<file path="config.mk">
export PLATFORM = ihp-sg13g2
export DESIGN_NAME = voice_scheduler
export DESIGN_NICKNAME = d
export VERILOG_FILES = /design/src/rtl/synth_pkg.sv /design/src/rtl/voice_phase_bank.sv /design/src/rtl/voice_scheduler.sv
export SDC_FILE = /design/constraint.sdc
export NUM_CORES = 1
export LEC_CHECK = 0
export BUFFER_PORTS_ARGS = -buffer_cell sg13g2_buf_4
export CAP_MARGIN = 10
export CORE_MARGIN = 25
export CORE_UTILIZATION = 48
export CTS_CLUSTER_DIAMETER = 30
export DETAILED_ROUTE_END_ITERATION = 7
export GPL_ROUTABILITY_DRIVEN = 0
export HOLD_SLACK_MARGIN = 0.1
export PLACE_DENSITY = 0.71
export SYNTH_ARGS = -nofsm -noshare
export SYNTH_HDL_FRONTEND = slang
export SYNTH_HIERARCHICAL = 1
export SYNTH_SLANG_ARGS = --single-unit
export TNS_END_PERCENT = 1
</file>
<file path="constraint.sdc">
create_clock -name clk -period 2.3 [get_ports clk]
set_input_delay 0 -clock clk [delete_from_list [all_inputs] [get_ports clk]]
set_output_delay 0 -clock clk [all_outputs]
set_load 0.005 [all_outputs]
</file>
<file path="src/rtl/synth_pkg.sv">
// Shared defaults and FSM encoding for the voice scheduler slice.
package synth_pkg;

   localparam int unsigned NUM_VOICES_DEF = 4;
   localparam int unsigned PHASE_BITS_DEF = 24;
   localparam int unsigned ADDR_BITS_DEF  = 8;
   localparam int unsigned DATA_BITS_DEF  = 12;

   typedef enum logic [1:0] {
      IDLE  = 2'd0,
      FETCH = 2'd1,
      DRAIN = 2'd2,
      DONE  = 2'd3
   } sched_state_e;

endpackage

</file>
<file path="src/rtl/voice_phase_bank.sv">
// Per-voice phase accumulators: one slot updated per issue, one slot read for addressing.
module voice_phase_bank
   import synth_pkg::*;
#(
   parameter int unsigned NUM_VOICES = NUM_VOICES_DEF,
   parameter int unsigned PHASE_BITS = PHASE_BITS_DEF,
   parameter int unsigned ADDR_BITS  = ADDR_BITS_DEF,
   localparam int unsigned SLOT_W    = (NUM_VOICES > 1) ? $clog2(NUM_VOICES) : 1
) (
   input  logic                             clk,
   input  logic                             rst_n,
   input  logic                             issue,
   input  logic [SLOT_W-1:0]                slot,
   input  logic [NUM_VOICES-1:0]            en_vec,
   input  logic [NUM_VOICES*PHASE_BITS-1:0] inc_vec,
   input  logic [SLOT_W-1:0]                rd_slot,
   output logic [ADDR_BITS-1:0]             rd_addr_c
);

   logic [PHASE_BITS-1:0] phase [NUM_VOICES];

   // Advance an enabled voice modulo 2^PHASE_BITS; a disabled voice restarts from zero.
   always_ff @(posedge clk) begin
      if (!rst_n) begin
         for (int v = 0; v < int'(NUM_VOICES); v++) begin
            phase[v] <= '0;
         end
      end else if (issue) begin
         if (en_vec[slot]) begin
            phase[slot] <= phase[slot] + inc_vec[32'(slot)*PHASE_BITS +: PHASE_BITS];
         end else begin
            phase[slot] <= '0;
         end
      end
   end

   // Sine ROM address is the top bits of the selected phase.
   assign rd_addr_c = phase[rd_slot][PHASE_BITS-1 -: ADDR_BITS];

endmodule

</file>
<file path="src/rtl/voice_scheduler.sv">
// Time-multiplexes NUM_VOICES sine voices through one shared ROM and sums them per sample tick.
module voice_scheduler
   import synth_pkg::*;
#(
   parameter int unsigned NUM_VOICES = NUM_VOICES_DEF,
   parameter int unsigned PHASE_BITS = PHASE_BITS_DEF,
   parameter int unsigned ADDR_BITS  = ADDR_BITS_DEF,
   parameter int unsigned DATA_BITS  = DATA_BITS_DEF
) (
   input  logic                                          clk,
   input  logic                                          rst_n,
   input  logic                                          sample_tick,
   input  logic [NUM_VOICES-1:0]                         voice_en,
   input  logic [NUM_VOICES*PHASE_BITS-1:0]              phase_inc,
   output logic [ADDR_BITS-1:0]                          rom_addr,
   input  logic [DATA_BITS-1:0]                          rom_data,
   output logic signed [DATA_BITS+$clog2(NUM_VOICES)-1:0] mix_out,
   output logic                                          mix_valid,
   output logic                                          busy,
   output logic                                          overrun
);

   localparam int unsigned MIX_W  = DATA_BITS + $clog2(NUM_VOICES);
   localparam int unsigned SLOT_W = (NUM_VOICES > 1) ? $clog2(NUM_VOICES) : 1;
   localparam logic [SLOT_W-1:0] LAST_SLOT = SLOT_W'(NUM_VOICES - 1);

   sched_state_e                    state_q, state_d;
   logic [SLOT_W-1:0]               slot_q;
   logic [NUM_VOICES-1:0]           en_snap;
   logic [NUM_VOICES*PHASE_BITS-1:0] inc_snap;
   logic                            pend_q, pend_en_q;
   logic signed [MIX_W-1:0]         acc_q;

   logic                            start_c, issue_c, drain_c;
   logic [SLOT_W-1:0]               rd_slot_c;
   logic [ADDR_BITS-1:0]            bank_addr_c;
   logic signed [DATA_BITS-1:0]     sample_c;
   logic signed [MIX_W-1:0]         addend_c;

   voice_phase_bank #(
      .NUM_VOICES (NUM_VOICES),
      .PHASE_BITS (PHASE_BITS),
      .ADDR_BITS  (ADDR_BITS)
   ) u_bank (
      .clk       (clk),
      .rst_n     (rst_n),
      .issue     (issue_c),
      .slot      (slot_q),
      .en_vec    (en_snap),
      .inc_vec   (inc_snap),
      .rd_slot   (rd_slot_c),
      .rd_addr_c (bank_addr_c)
   );

   // State register.
   always_ff @(posedge clk) begin
      if (!rst_n) begin
         state_q <= IDLE;
      end else begin
         state_q <= state_d;
      end
   end

   // Next-state logic.
   always_comb begin
      state_d = state_q;
      case (state_q)
         IDLE:    if (sample_tick) state_d = FETCH;
         FETCH:   if (slot_q == LAST_SLOT) state_d = DRAIN;
         DRAIN:   state_d = DONE;
         DONE:    state_d = IDLE;
         default: state_d = IDLE;
      endcase
   end

   // Control decode; the read slot looks one ahead so rom_addr is registered in time.
   always_comb begin
      start_c   = 1'b0;
      issue_c   = 1'b0;
      drain_c   = 1'b0;
      rd_slot_c = '0;
      case (state_q)
         IDLE:  start_c = sample_tick;
         FETCH: begin
            issue_c = 1'b1;
            if (slot_q != LAST_SLOT) rd_slot_c = slot_q + 1'b1;
         end
         DRAIN: drain_c = 1'b1;
         default: ;
      endcase
   end

   // ROM sample from the previous issue, converted from offset-binary to signed; zero when masked.
   always_comb begin
      sample_c = $signed({~rom_data[DATA_BITS-1], rom_data[DATA_BITS-2:0]});
      addend_c = '0;
      if (pend_q && pend_en_q) addend_c = MIX_W'(sample_c);
   end

   // Snapshot, slot counter, accumulator and registered outputs.
   always_ff @(posedge clk) begin
      if (!rst_n) begin
         slot_q    <= '0;
         en_snap   <= '0;
         inc_snap  <= '0;
         pend_q    <= 1'b0;
         pend_en_q <= 1'b0;
         acc_q     <= '0;
         rom_addr  <= '0;
         mix_out   <= '0;
         mix_valid <= 1'b0;
         busy      <= 1'b0;
         overrun   <= 1'b0;
      end else begin
         mix_valid <= drain_c;
         busy      <= (state_d == FETCH) || (state_d == DRAIN);
         pend_q    <= issue_c;
         pend_en_q <= en_snap[slot_q];
         if (sample_tick && (state_q != IDLE)) overrun <= 1'b1;
         if (start_c) begin
            en_snap  <= voice_en;
            inc_snap <= phase_inc;
            acc_q    <= '0;
            slot_q   <= '0;
            rom_addr <= bank_addr_c;
         end
         if (issue_c) begin
            acc_q  <= acc_q + addend_c;
            slot_q <= slot_q + 1'b1;
            if (slot_q != LAST_SLOT) rom_addr <= bank_addr_c;
         end
         if (drain_c) begin
            acc_q   <= acc_q + addend_c;
            mix_out <= acc_q + addend_c;
         end
      end
   end

endmodule

</file>
# [Word level (Yosys, flattened, before mapping)]
# Memory sizes are Yosys's and may differ from the RTL's. A register that Yosys moved wholly into a read port is not among the register bits.
# Index checks and enable logic that the tools add are counted.
[classes] n_bitwise=2 mul=1 n_shift=1 eq_ne=7 add_sub_neg=3 n_div=0 muxes=34 n_reduce_logical=8 order_cmp=1
[op_table] cell="$shiftx 96x8->24" count=1
[op_table] cell="$mux 14" count=4
[op_table] cell="$mux 24" count=2
[op_table] cell="$add 24x24->24" count=1
[op_table] cell="$mux 8" count=3
[op_table] cell="$reduce_or 24->1" count=1
[op_table] cell="$mux 2" count=9
[op_table] cell="$add 14x14->14" count=1
[op_table] cell="$mux 1" count=14
[op_table] cell="$eq 2x2->1 const B" count=4
[op_table] cell="$pmux 2 s4" count=1
[op_table] cell="$eq 2x1->1 const B" count=2
[op_table] cell="$mul 2x2->4 const B" count=1
[op_table] cell="$reduce_bool 2->1" count=2
[op_table] cell="$lt 2x3->1 const B" count=1
[op_table] cell="$reduce_bool 3->1" count=1
[op_table] cell="$add 2x1->2 const B" count=1
[op_table] cell="$bmux 1 s2" count=1
[op_table] cell="$logic_and 1x1->1" count=2
[op_table] cell="$logic_not 2->1" count=1
[op_table] cell="$ne 2x2->1 const B" count=1
[op_table] cell="$logic_or 1x1->1" count=1
[op_table] cell="$not 1->1" count=1
[op_table] cell="$or 1x1->1" count=1
[word_totals] romBits=0 elab_cells=70 ram_bits=96 n_memories=1 input_bits=115 regBits=145 latchBits=0
[mem_list] name="u_bank.phase" words=4 width=24 rd=2 rd_ports_with_merged_regs=1 wr=4 line="voice_phase_bank.sv:20" source="logic [PHASE_BITS-1:0] phase [NUM_VOICES];"

# [Logic depth before layout (Yosys ltp)]
# Gate-level depths: netlist (run 1).
[depth] depth_word=9 depth_mapped=20

# [Modules after synthesis]
# The synthesis (run 1) kept the hierarchy.
[modules_own_cells] mod="voice_scheduler" cells_per_inst=798 seq_area_each_um2=7103.4 area_per_inst_um2=12938.2 n_inst=1
[modules_own_cells] mod="voice_phase_bank" cells_per_inst=683 seq_area_each_um2=4702.9 area_per_inst_um2=11867.8 n_inst=1

# [Worst setup path before layout (run 1)]
# OpenSTA, ideal clock, no wires.
[synth_path] kind="reg2reg" start="reg slot_q[0]" end="mem u_bank/phase[2][22] (netlist bit)" setup_slack_ns=-0.185 period_less_slack_ns=2.485 n_path_buf=6 t_arrival_ns=2.357 required_time_ns=2.172 stages_incl_launch_ff=20 path_cell_list="dfrbpq_1 buf_16 buf_16 mux4_1 or2_1 and3_1 a21o_1 buf_2 a21o_1 a221oi_1 a21o_1 buf_8 a221oi_1 or3_1 buf_4 nand3_1 nand4_1 buf_4 xnor2_1 o21ai_1"
[synth_lines] element="from (decl)" line="voice_scheduler.sv:28" source="logic [SLOT_W-1:0] slot_q;"
[synth_lines] element="from (signal assigned)" line="voice_scheduler.sv:129" source="slot_q <= slot_q + 1'b1;"
[synth_lines] element="to (decl)" line="voice_phase_bank.sv:20"

==> results of run 1 <==
==> registers in the layout, summed over array words and instances, names as in the netlist <==
register      flops
inc_snap         96
u_bank/phase     96
acc_q            14
mix_out          14
rom_addr          8
en_snap           4
slot_q            2
state_q           2
busy              1
mix_valid         1
overrun           1
pend_en_q         1
pend_q            1
==> cell families after synthesis <==
| logic type | count (synthesis) | synth area share [%] |
|---|---|---|
| muxes | 82 | 10.44 |
| buffers and inverters | 147 | 5.691 |
| and+or+nand+nor | 695 | 22.81 |
| xor gates and xnor gates | 64 | 3.745 |
| AOI/OAI and AO/OA | 250 | 9.660 |
| DFF | 241 | 47.59 |
| other | 2 | 0.05851 |
==> cell usage in the layout, fill, tap and decap left out, drive strengths merged, types with 16 or more instances in the layout <==
| cell type | count |
|---|---|
| buf | 537 |
| nand2 | 381 |
| tiehi | 241 |
| dfrbpq | 241 |
| a21oi | 158 |
| dlygate4sd3 | 113 |
| nand3 | 102 |
| nor2 | 86 |
| o21ai | 58 |
| inv | 58 |
| mux4 | 55 |
| xnor2 | 43 |
| mux2 | 27 |
| nand4 | 24 |
| nor3 | 22 |
| xor2 | 21 |
| and2 | 21 |
| or2 | 16 |
==> power breakdown <==
part	total, µW	switching, µW	internal (µW)
Sequential	5890	58.1	5830
Clock	8580	2140	6450
Combinational	1030	489	540
Total	15500	2680	12800
==> final timing paths <==
check	slack (ns)	to	startpoint	cells after the start
worst max-delay path	-0.46	u_bank/phase[0][1]$_SDFFCE_PN0P_	slot_q[0]$_SDFFE_PN0P_	29
worst min-delay path	0.15	acc_q[5]$_SDFFE_PN0P_	rom_data[5]	6
worst max register to register	-0.46	u_bank/phase[0][1]$_SDFFCE_PN0P_	slot_q[0]$_SDFFE_PN0P_	29
worst min register to register	0.29	u_bank/phase[2][8]$_SDFFCE_PN0P_	u_bank/phase[2][8]$_SDFFCE_PN0P_	2
==> cell type report <==
cell class | instances | area share [%]
timing repair buffer | 543 | 17.20
tie | 241 | 4.793
inverter | 24 | 0.3778
multi-input combinational | 1091 | 31.98
clock inverter | 34 | 0.6513
sequential | 241 | 32.36
clock buffer | 107 | 12.64
==> metal layers <==
| metal | vias up | GRT usage, % | part of all wire [%] |
|---|---|---|---|
| Metal2 | 6264 | 28.23 | 54 |
| Metal1 | 6629 | - | - |
| Metal3 | 677 | 14.40 | 39 |
| Metal5 | - | 0 | 0.028 |
| Metal4 | 6 | 0.7810 | 7.8 |
==> critical path, delay by kind of cell (launching register included) <==
| family | cells | cell delay (ns) |
|---|---|---|
| buffers and inverters | 23 | 1.68 |
| DFF | 1 | 0.22 |
| xor gates and xnor gates | 1 | 0.13 |
| muxes | 1 | 0.23 |
| and+or+nand+nor | 4 | 0.35 |
==> what timing repair did <==
action | in CTS | in global routing
endpoints found under the setup margin | 48 | 96
setup buffers | 47 | 32
pin swaps | 33 | 17
endpoints found under the hold margin | 143 | 0
hold buffers | 113 | 0
gates resized for setup | 14 | 40
cloned | 0 | 0
==> through the flow <==
step	setup slack [ns]	hold WS [ns]	area, µm²	setup TNS [ns]
floorplan	-0.1340	0.1058	26550	-0.8490
global placement	-0.1862	0.1744	29040	-2.940
detailed placement	-0.2860	0.1772	29040	-5.830
CTS	-0.2576	0.1216	36140	-5.269
global route	-0.5711	0.1387	36490	-21.44
finish	-0.4644	0.1549	36490	-13.34
==> impl_results.md, run 1 <==
* Critical Path Most Common Cell: sg13g2_buf_1
* Part of the cycle the worst path needs at 120.2%
* Worst voltage drop across the vdd grid at 0.008236 V
* WL final at 63240 µm
* Main area contributors after synthesis: sg13g2_dfrbpq_1, sg13g2_nand2_1, sg13g2_mux4_1
* Number of buffers between clock root and the deepest sink at 3
* Reg clk slew, reported paths at 0.02 ns
* Metal4 wire length at 4924 µm
* Number of maximum-capacitance violations at 0
* H-Tree Depth at 4
* Fraction of synthesized cell area taken by the top area cell type at 47.59%
* Number of tap cells added at floorplan at 0
* Fill cells at 2052
* Number of cells in the finished layout apart from fillers at 2281
* Largest fanout of any net on the critical path at 7
* Total power density per cell area at 424.9 nW/µm²
* Final critical-path required period at 2.764 ns
* Utilization after layout at 72.23%
* Insertion delay to the later sink of the worst-skew pair at 0.39 ns
* Number of placement rows at 59
* HPWL Detailed at 42280 µm
* Hold WC Path Type: primary input to register
* Top_reg_cell synth: sg13g2_dfrbpq_1
* Average wire length per cell after detail routing at 27.72 µm
* Sequential cell area fraction in the yosys report at 47.59%
* Worst Path Required at 2.56 ns
* Cell type contributing the most total cell area after synthesis: sg13g2_dfrbpq_1
* Total global routing track utilization at 10.46%
* Pleak at 1.229 µW
* Launching element type of the critical path: register
* Achievable clock frequency at 361.7 MHz
* CP max-delay cell: sg13g2_mux4_1
* Maximum number of pins on one net before global-route repair at 17
* Congestion Overflow GR at 0
* Proportion of layout cells with a drive suffix above 1 at 15.61%
* Most common cell in the synthesized netlist: sg13g2_nand2_1
* Pins over their fanout limit at 1
* 1st-iter DRT viols at 1048
* Register bit total from synthesis at 241
* Vias at 13580
* Normalized max-slew margin at 85.45%
* Overall die area at 76910 µm²
* Cell count after placement at 1951
* Multi-input logic area at 11670 µm²
* Top cells by instance count after synthesis: sg13g2_nand2_1, sg13g2_dfrbpq_1, sg13g2_a21oi_1
* Post-route ant nets at 0
* Core area at 50530 µm²
* Pin slew with the least headroom to its limit at 0.3648 ns
* Final Slew Violations at 0
* Syn-to-layout area delta at 47.12%
* Synth Cell Area at 24810 µm²
* Clock tree skew after final layout at 0.01033 ns
* Syn_area_per_cell at 16.75 µm²
* Initial cell density of the core at 49.10%
* Number of different library cells in the post-synthesis netlist at 38
* Category of the worst setup path capture point: register
* Crit path DAT at 3.03 ns
* Count of endpoints failing hold in the final timing report at 0
* Violations in the final reports: max-fanout violations, negative setup slack
* Number of global-route vias before repair at 13310
* Post-layout worst setup margin at -0.4644 ns
* Critical Setup Path Class: register to register
* Routed wire length on Metal3 at 24410 µm
* Sequential Area at 11810 µm²
* Clock Tree Root: sg13g2_buf_8
* CP peak stage delay at 0.23 ns
* CTS tree: done
* Design Power at 15510 µW
* DRC violations left at 0
* Antenna diode count at 0
* Total number of yosys warnings at 4
* Number of cells produced by synthesis at 1481
* Number of nets in the final layout at 2339
* Metal2 Wirelength at 33880 µm
* Total I/O pin count at 140
* Clock sink count at 241
* Height of the die at 277.3 µm
* Number of input and output port buffers inserted at 139
* Global-route wire length before repair at 94570 µm
* Final setup viols at 56
* Total CTS buffers at 82
* Initial antenna violation count at 0
* Floorplan die width at 277.3 µm
* Vias per inst at 5.952
* Drt first pass iters at 5
* Unrepaired setup endpoints after global routing: true
* Run status: complete, but fails checks
No activity file was read; power rests on OpenSTA's default activity.
==> run 2: changes to the inputs <==
==> constraint.sdc (replaced) <==
create_clock -name clk -period 2.3 [get_ports clk]
set_input_delay 0.115 -clock clk [delete_from_list [all_inputs] [get_ports clk]]
set_output_delay 0.115 -clock clk [all_outputs]
set_load 0.005 [all_outputs]
==> run 2 against run 1 <==
The flow still finishes with violations (max-fanout violations, negative setup slack). Critical path depth is 14 lower. Register-to-register slack better by 0.05 ns. Sequential power hardly changed. Power hardly changed. Sequential share of layout area is 0.31 points higher. Clock power hardly changed. Combinational power hardly changed. Die area stayed put. Clock skew is 0.0037 ns lower. Routed wire length is 0.35% higher. Non-clock buffer count is 38 lower. Critical endpoint is now u_bank/phase[2][22]$_SDFFCE_PN0P_.
==> impl_results.md, run 2 (synthesized netlist as in run 1, its figures left out) <==
* Run status: complete, but fails checks
* Violations in the final reports: max-fanout violations, negative setup slack
* Maximum number of pins on one net before global-route repair at 17 (unchanged)
* Hold Slack at 0.1521 ns (-0.002816 ns)
* Clock sink count at 241 (unchanged)
* Number of cells on the worst reg-to-reg path at 15 (-48%)
* DRC violations left at 0 (unchanged)
* Syn-to-layout area delta at 45.74%
* Number of buffers between clock root and the deepest sink at 3 (unchanged)
* Core area at 50530 µm² (unchanged)
* Largest registers ranked by flip-flop count: inc_snap x96, u_bank/phase x96
* Reg2reg setup slack at -0.42 ns (+0.05 ns)
* Average wire length per cell after detail routing at 28.24 µm (+1.9%)
* Count of endpoints failing hold in the final timing report at 0 (unchanged)
* Unrepaired setup endpoints after global routing: true
* Worst hold path depth at 6 (unchanged)
* Vias at 13450 (-0.91%)
* WL final at 63460 µm (+0.35%)
* Fill cells at 2051 (-0.049%)
* Worst setup slack after placement at -0.2581 ns (+0.02783 ns)
* Largest fanout of any net on the critical path at 7 (unchanged)
* 1st-iter DRT viols at 978 (-6.7%)
* Crit path DAT at 2.97 ns (-0.06 ns)
* Routed wire length on Metal3 at 24130 µm (-1.2%)
* Total power density per cell area at 429.2 nW/µm² (+1.0%)
* Final setup viols at 49 (-13%)
* Normalized max-slew margin at 85.40% (about the same)
* Design Power at 15520 µW (about the same)
* Post-route ant nets at 0 (unchanged)
* Number of input and output port buffers inserted at 139 (unchanged)
* Leading cell type in the layout, fill and taps excluded: sg13g2_nand2_1
* Insertion delay to the later sink of the worst-skew pair at 0.40 ns (about the same)
* Clock tree skew after final layout at 0.006582 ns (-0.003744 ns)
* Total I/O pin count at 140 (unchanged)
* Drt first pass iters at 5 (unchanged)
* CTS tree: done
* Proportion of layout cells with a drive suffix above 1 at 15.40% (-0.21 points)
* Critical Setup Path Class: register to register
* Endpoint of the worst hold path: mix_out[9]$_SDFFE_PN0P_
* Final Slew Violations at 0 (unchanged)
* Worst voltage drop across the vdd grid at 0.007389 V (-10%)
* Clock Tree Root: sg13g2_buf_8
* Antenna diode count at 0 (unchanged)
* Number of maximum-capacitance violations at 0 (unchanged)
* Total CTS buffers at 86 (+4.9%)
* Startpoint of the most critical hold path: rom_data[9]
* Number of global-route vias before repair at 13170 (-1.1%)
* Cell count after placement at 1949 (-0.10%)
* Global-route wire length before repair at 94960 µm (+0.41%)
* Number of nets in the final layout at 2305 (-1.5%)
* Launching element type of the critical path: register
* Hold WC Path Type: primary input to register
* Startpoint of the worst register-to-register path: slot_q[0]$_SDFFE_PN0P_
* Initial antenna violation count at 0 (unchanged)
* Number of placement rows at 59 (unchanged)
* Metal4 wire length at 4965 µm (+0.83%)
* Congestion Overflow GR at 0 (unchanged)
* Number of cells in the finished layout apart from fillers at 2247 (-1.5%)
* Final critical-path required period at 2.715 ns (-0.04921 ns)
* Floorplan die width at 277.3 µm (unchanged)
* Total global routing track utilization at 10.55% (+0.082 points)
* Achievable clock frequency at 368.3 MHz (+1.8%)
* Vias per inst at 5.987 (+0.59%)
* Category of the worst setup path capture point: register
* Part of the cycle the worst path needs at 118.1% (-2.1 points)
* Worst Path Required at 2.56 ns (about the same)
* Post-layout worst setup margin at -0.4152 ns (+0.04921 ns)
* Pleak at 1.249 µW (+1.6%)
* Number of tap cells added at floorplan at 0 (unchanged)
* Metal2 Wirelength at 34150 µm (+0.79%)
* Reg clk slew, reported paths at 0.02 ns (about the same)
* Overall die area at 76910 µm² (unchanged)
* HPWL Detailed at 43190 µm (+2.1%)
* Pin slew with the least headroom to its limit at 0.3661 ns (+0.001335 ns)
* H-Tree Depth at 4 (unchanged)
* Initial cell density of the core at 49.10% (unchanged)
* Pins over their fanout limit at 1 (unchanged)
* Capturing point of the worst reg2reg path: u_bank/phase[2][22]$_SDFFCE_PN0P_
* Commonest cells after routing, fill and taps aside: sg13g2_nand2_1, sg13g2_tiehi, sg13g2_dfrbpq_1
* Height of the die at 277.3 µm (unchanged)
==> run 2: final cells by class <==
cell class              count  area, µm²  area share, %
clock inverters            39      243.1         0.6725
multi-input cells        1091      11680          32.31
clock buffers             106       4612          12.76
tie cells                 241       1749          4.838
inverters                  24      137.9         0.3814
repair buffers            505       5922          16.38
flip-flops and latches    241      11810          32.66
==> run 2: worst max path at each step <==
stage | start | end | slack (ns) | depth (start not counted)
floorplan | slot_q[0]$_SDFFE_PN0P_ | u_bank/phase[0][22]$_SDFFCE_PN0P_ | -0.13 | 19
global placement | slot_q[0]$_SDFFE_PN0P_ | u_bank/phase[1][23]$_SDFFCE_PN0P_ | -0.17 | 17
detailed placement | slot_q[0]$_SDFFE_PN0P_ | u_bank/phase[3][22]$_DFFE_PP_ | -0.26 | 17
CTS | slot_q[0]$_SDFFE_PN0P_ | u_bank/phase[2][22]$_SDFFCE_PN0P_ | -0.25 | 17
global route | slot_q[0]$_SDFFE_PN0P_ | u_bank/phase[2][22]$_SDFFCE_PN0P_ | -0.54 | 15
finish | slot_q[0]$_SDFFE_PN0P_ | u_bank/phase[2][22]$_SDFFCE_PN0P_ | -0.42 | 15
==> run 2: metal layers <==
metal   GRT usage, %  up-vias  part of all wire (%)
Metal1             -     6566                     -
Metal2         28.23     6220                    54
Metal3         14.30      651                    38
Metal4         1.138       15                   7.8
Metal5       0.09836        -                  0.35
==> run 2: repair_timing <==
| action | CTS | global route |
|---|---|---|
| gates resized for setup | 12 | 28 |
| hold endpoints to repair | 120 | 0 |
| pin swaps | 20 | 29 |
| setup buffers | 34 | 19 |
| setup endpoints to repair | 39 | 98 |
| hold buffers | 105 | 0 |
==> run 2: worst max-delay path, stage by stage (launching register included) <==
cell and delay (ns):
sg13g2_dfrbpq_2 0.21, sg13g2_buf_8 0.10, sg13g2_mux4_1 0.28, sg13g2_a22oi_1 0.18, sg13g2_o21ai_1 0.16, sg13g2_a21o_1 0.18
sg13g2_a21o_1 0.15, sg13g2_a221oi_1 0.24, sg13g2_a21o_1 0.21, sg13g2_a221oi_1 0.10, sg13g2_or3_1 0.20, sg13g2_nand3_1 0.05
sg13g2_nand4_1 0.14, sg13g2_buf_1 0.10, sg13g2_xnor2_1 0.15, sg13g2_o21ai_1 0.12
==> run 2: power breakdown <==
group          internal (µW)  switching, µW
sequential              5830           57.8
combinational            537            490
clock                   6440           2150
==> run 2: through the flow <==
step                      utilization [%]  TNS, ns  area (µm²)
after CTS                           71.17   -5.056       35960
after global placement              57.56   -2.768       29080
after detailed placement            57.56   -5.228       29080
final                               71.55   -11.42       36150
after floorplan                         -  -0.8490       26550
after global routing                71.55   -17.80       36150
==> run 3: changes to the inputs <==
Settings changed: CORE_UTILIZATION 48 to 43, PLACE_DENSITY 0.71 to not set.
==> run 3 against run 2 <==
Combinational power shrank 4%. The flow still finishes with violations (max-fanout violations, negative setup slack). Final cell count down 1.3%. Power rose by 0.23%. Clock power grew 0.8%. Flip-flop and latch count unchanged. Sequential share of layout area rose by 0.21 points. Worst hold slack got worse by 0.013 ns. Critical path type unchanged. Critical path depth grew 2. Global-route usage shrank 1.6 points. Die area rose by 9.5%. Utilization fell by 8.6 points.
==> impl_results.md, run 3 (synthesized netlist as in run 1, its figures left out) <==
* Clock tree skew after final layout at 0.01590 ns (+0.009319 ns)
* Metal4 wire length at 2207 µm (-56%)
* CP peak stage delay at 0.25 ns (-0.03 ns)
* Largest registers ranked by flip-flop count: inc_snap x96, u_bank/phase x96
* Final Slew Violations at 0 (unchanged)
* Number of cells in the finished layout apart from fillers at 2217 (-1.3%)
* 1st-iter DRT viols at 744 (-24%)
* Ordered list of cells on the worst path: buf_8, buf_8, mux4_1, or2_1, nand3_1, nand4_1, a21o_1, a221oi_1, buf_2, a21o_1, a221oi_1, or3_1, nand3_1, nand4_1, buf_1, xnor2_1, o21ai_1
* Maximum number of pins on one net before global-route repair at 17 (unchanged)
* Number of maximum-capacitance violations at 0 (unchanged)
* Worst setup slack after placement at -0.3439 ns (-0.08574 ns)
* Leading cell type in the layout, fill and taps excluded: sg13g2_nand2_1
* Average wire length per cell after detail routing at 26.36 µm (-6.7%)
* CP max-delay cell: sg13g2_dfrbpq_2
* Commonest cells after routing, fill and taps aside: sg13g2_nand2_1, sg13g2_tiehi, sg13g2_dfrbpq_1
* Run status: complete, but fails checks
* Height of the die at 290.2 µm (+4.6%)
* Number of global-route vias before repair at 12920 (-1.9%)
* Number of placement rows at 63 (+6.8%)
* Post-route ant nets at 0 (unchanged)
* Pleak at 1.642 µW (+31%)
* Number of tap cells added at floorplan at 0 (unchanged)
* Fill cells at 2701 (+32%)
* Worst hold path depth at 6 (unchanged)
* Launching element type of the critical path: register
* Routed wire length on Metal3 at 23620 µm (-2.1%)
* Kind of cell adding the most delay to the critical path: simple AND/OR/NAND/NOR gates
* Total CTS buffers at 90 (+4.7%)
* Global-route wire length before repair at 90090 µm (-5.1%)
* Initial cell density of the core at 43.49% (-5.6 points)
* Core area at 57040 µm² (+13%)
* Capturing point of the worst reg2reg path: u_bank/phase[1][22]$_SDFFCE_PN0P_
* Utilization after layout at 62.99% (-8.6 points)
* Worst voltage drop across the vdd grid at 0.01291 V (+75%)
* Syn-to-layout area delta at 44.83%
* Critical Setup Path Class: register to register
* H-Tree Depth at 4 (unchanged)
* Reg2reg setup slack at -0.36 ns (+0.06 ns)
* Total global routing track utilization at 8.970% (-1.6 points)
* Number of input and output port buffers inserted at 139 (unchanged)
* Endpoint of the worst hold path: mix_out[1]$_SDFFE_PN0P_
* Final setup viols at 44 (-10%)
* DRC violations left at 0 (unchanged)
* Worst Path Required at 2.56 ns (about the same)
* Antenna diode count at 0 (unchanged)
* Overall die area at 84210 µm² (+9.5%)
* Hold WC Path Type: primary input to register
* Startpoint of the most critical hold path: rom_data[1]
* HPWL Detailed at 42910 µm (-0.65%)
* Clock Tree Root: sg13g2_buf_8
* Total power density per cell area at 432.8 nW/µm² (+0.86%)
* Congestion Overflow GR at 0 (unchanged)
* Drt first pass iters at 5 (unchanged)
* Pins over their fanout limit at 1 (unchanged)
* Reg clk slew, reported paths at 0.02 ns (about the same)
* Metal2 Wirelength at 32620 µm (-4.5%)
* Initial antenna violation count at 0 (unchanged)
* Vias at 12720 (-5.4%)
* Violations in the final reports: max-fanout violations, negative setup slack
* Setup TNS at -7.475 ns (+3.943 ns)
* Part of the cycle the worst path needs at 115.6% (-2.4 points)
* Proportion of layout cells with a drive suffix above 1 at 14.66% (-0.74 points)
* Startpoint of the worst register-to-register path: slot_q[0]$_SDFFE_PN0P_
* Post-layout worst setup margin at -0.3590 ns (+0.05615 ns)
* Number of cells on the worst reg-to-reg path at 17 (+2)
* Final critical-path required period at 2.659 ns (-0.05615 ns)
* Buffers plus inverters on the worst setup path at 4 (+2)
* Insertion delay to the later sink of the worst-skew pair at 0.40 ns (about the same)
* Category of the worst setup path capture point: register
* Number of nets in the final layout at 2280 (-1.1%)
* WL final at 58450 µm (-7.9%)
* Unrepaired setup endpoints after global routing: true
* Clock sink count at 241 (unchanged)
* Pin slew with the least headroom to its limit at 0.3860 ns (+0.01986 ns)
* Largest fanout of any net on the critical path at 7 (unchanged)
* Count of endpoints failing hold in the final timing report at 0 (unchanged)
* Vias per inst at 5.739 (-4.1%)
* Crit path DAT at 2.92 ns (-0.05 ns)
* Achievable clock frequency at 376.1 MHz (+2.1%)
* Normalized max-slew margin at 84.61% (-0.79 points)
* Floorplan die width at 290.2 µm (+4.6%)
* Number of buffers between clock root and the deepest sink at 3 (unchanged)
* Total I/O pin count at 140 (unchanged)
* Cell count after placement at 1950 (+0.051%)
* CTS tree: done
-- run 3: changes by cell type in the layout (fill, tap and decap cells not counted), moves of 4 or more --
cell	previous run	this run
sg13g2_buf_1	219	194
sg13g2_buf_2	28	17
sg13g2_buf_8	18	22
sg13g2_dlygate4sd3_1	105	115
sg13g2_nand2_1	372	377
sg13g2_nand2_2	9	4
-- run 3: area by class of cell --
type                    count  area [µm²]  area share [%]
multi-input cells        1091       11640           32.40
tie cells                 241        1749           4.868
flip-flops and latches    241       11810           32.87
clock buffers             110        4685           13.04
inverters                  24       137.9          0.3838
repair buffers            476        5690           15.84
clock inverters            34       215.9          0.6010
-- run 3: worst max-delay path by stage --
stage	from	end	slack [ns]	cells after the start
after floorplan	slot_q[0]$_SDFFE_PN0P_	u_bank/phase[0][22]$_SDFFCE_PN0P_	-0.13	19
after global placement	slot_q[0]$_SDFFE_PN0P_	u_bank/phase[1][23]$_SDFFCE_PN0P_	-0.28	17
after detailed placement	slot_q[0]$_SDFFE_PN0P_	u_bank/phase[1][22]$_SDFFCE_PN0P_	-0.34	16
after CTS	slot_q[0]$_SDFFE_PN0P_	u_bank/phase[1][22]$_SDFFCE_PN0P_	-0.35	16
after global routing	slot_q[0]$_SDFFE_PN0P_	u_bank/phase[1][22]$_SDFFCE_PN0P_	-0.50	17
final	slot_q[0]$_SDFFE_PN0P_	u_bank/phase[1][22]$_SDFFCE_PN0P_	-0.36	17
-- run 3: worst register-to-register path, stage by stage, from the launching register on --
cell and delay (ns):
sg13g2_dfrbpq_2 0.25, sg13g2_buf_8 0.13, sg13g2_buf_8 0.09, sg13g2_mux4_1 0.25, sg13g2_or2_1 0.14, sg13g2_nand3_1 0.06
sg13g2_nand4_1 0.16, sg13g2_a21o_1 0.16, sg13g2_a221oi_1 0.18, sg13g2_buf_2 0.13, sg13g2_a21o_1 0.13, sg13g2_a221oi_1 0.09
sg13g2_or3_1 0.19, sg13g2_nand3_1 0.06, sg13g2_nand4_1 0.13, sg13g2_buf_1 0.10, sg13g2_xnor2_1 0.15, sg13g2_o21ai_1 0.13
-- run 3: through the flow --
step | area (µm²) | power [µW] | hold WS (ns)
4_1_cts | 35830 | 15550 | 0.1137
3_3_place_gp | 28980 | 6743 | 0.2799
5_1_grt | 35930 | 15880 | 0.1343
2_1_floorplan | 26550 | 6465 | 0.2208
3_5_place_dp | 28980 | 6755 | 0.2854
6_report | 35930 | 15550 | 0.1390
-- run 3: routing by layer --
metal | track usage [%] | share of wire (%) | vias to the layer above
Metal4 | 0.2317 | 3.8 | 2
Metal1 | - | - | 6509
Metal3 | 13.09 | 40 | 345
Metal5 | 0 | 0 | -
Metal2 | 23.67 | 56 | 5868
-- run 3: power by group --
group / switching (µW) / internal (µW)
combinational: 463 / 524
sequential: 54.3 / 5840
clock: 2140 / 6530
total: 2660 / 12900
-- run 3: what timing repair did --
action | in CTS | in global routing
pin swaps | 16 | 12
setup endpoints to repair | 93 | 98
cloned | 0 | 0
endpoints found under the hold margin | 114 | 0
setup buffers | 3 | 5
resized for setup | 12 | 15
hold buffers | 115 | 0
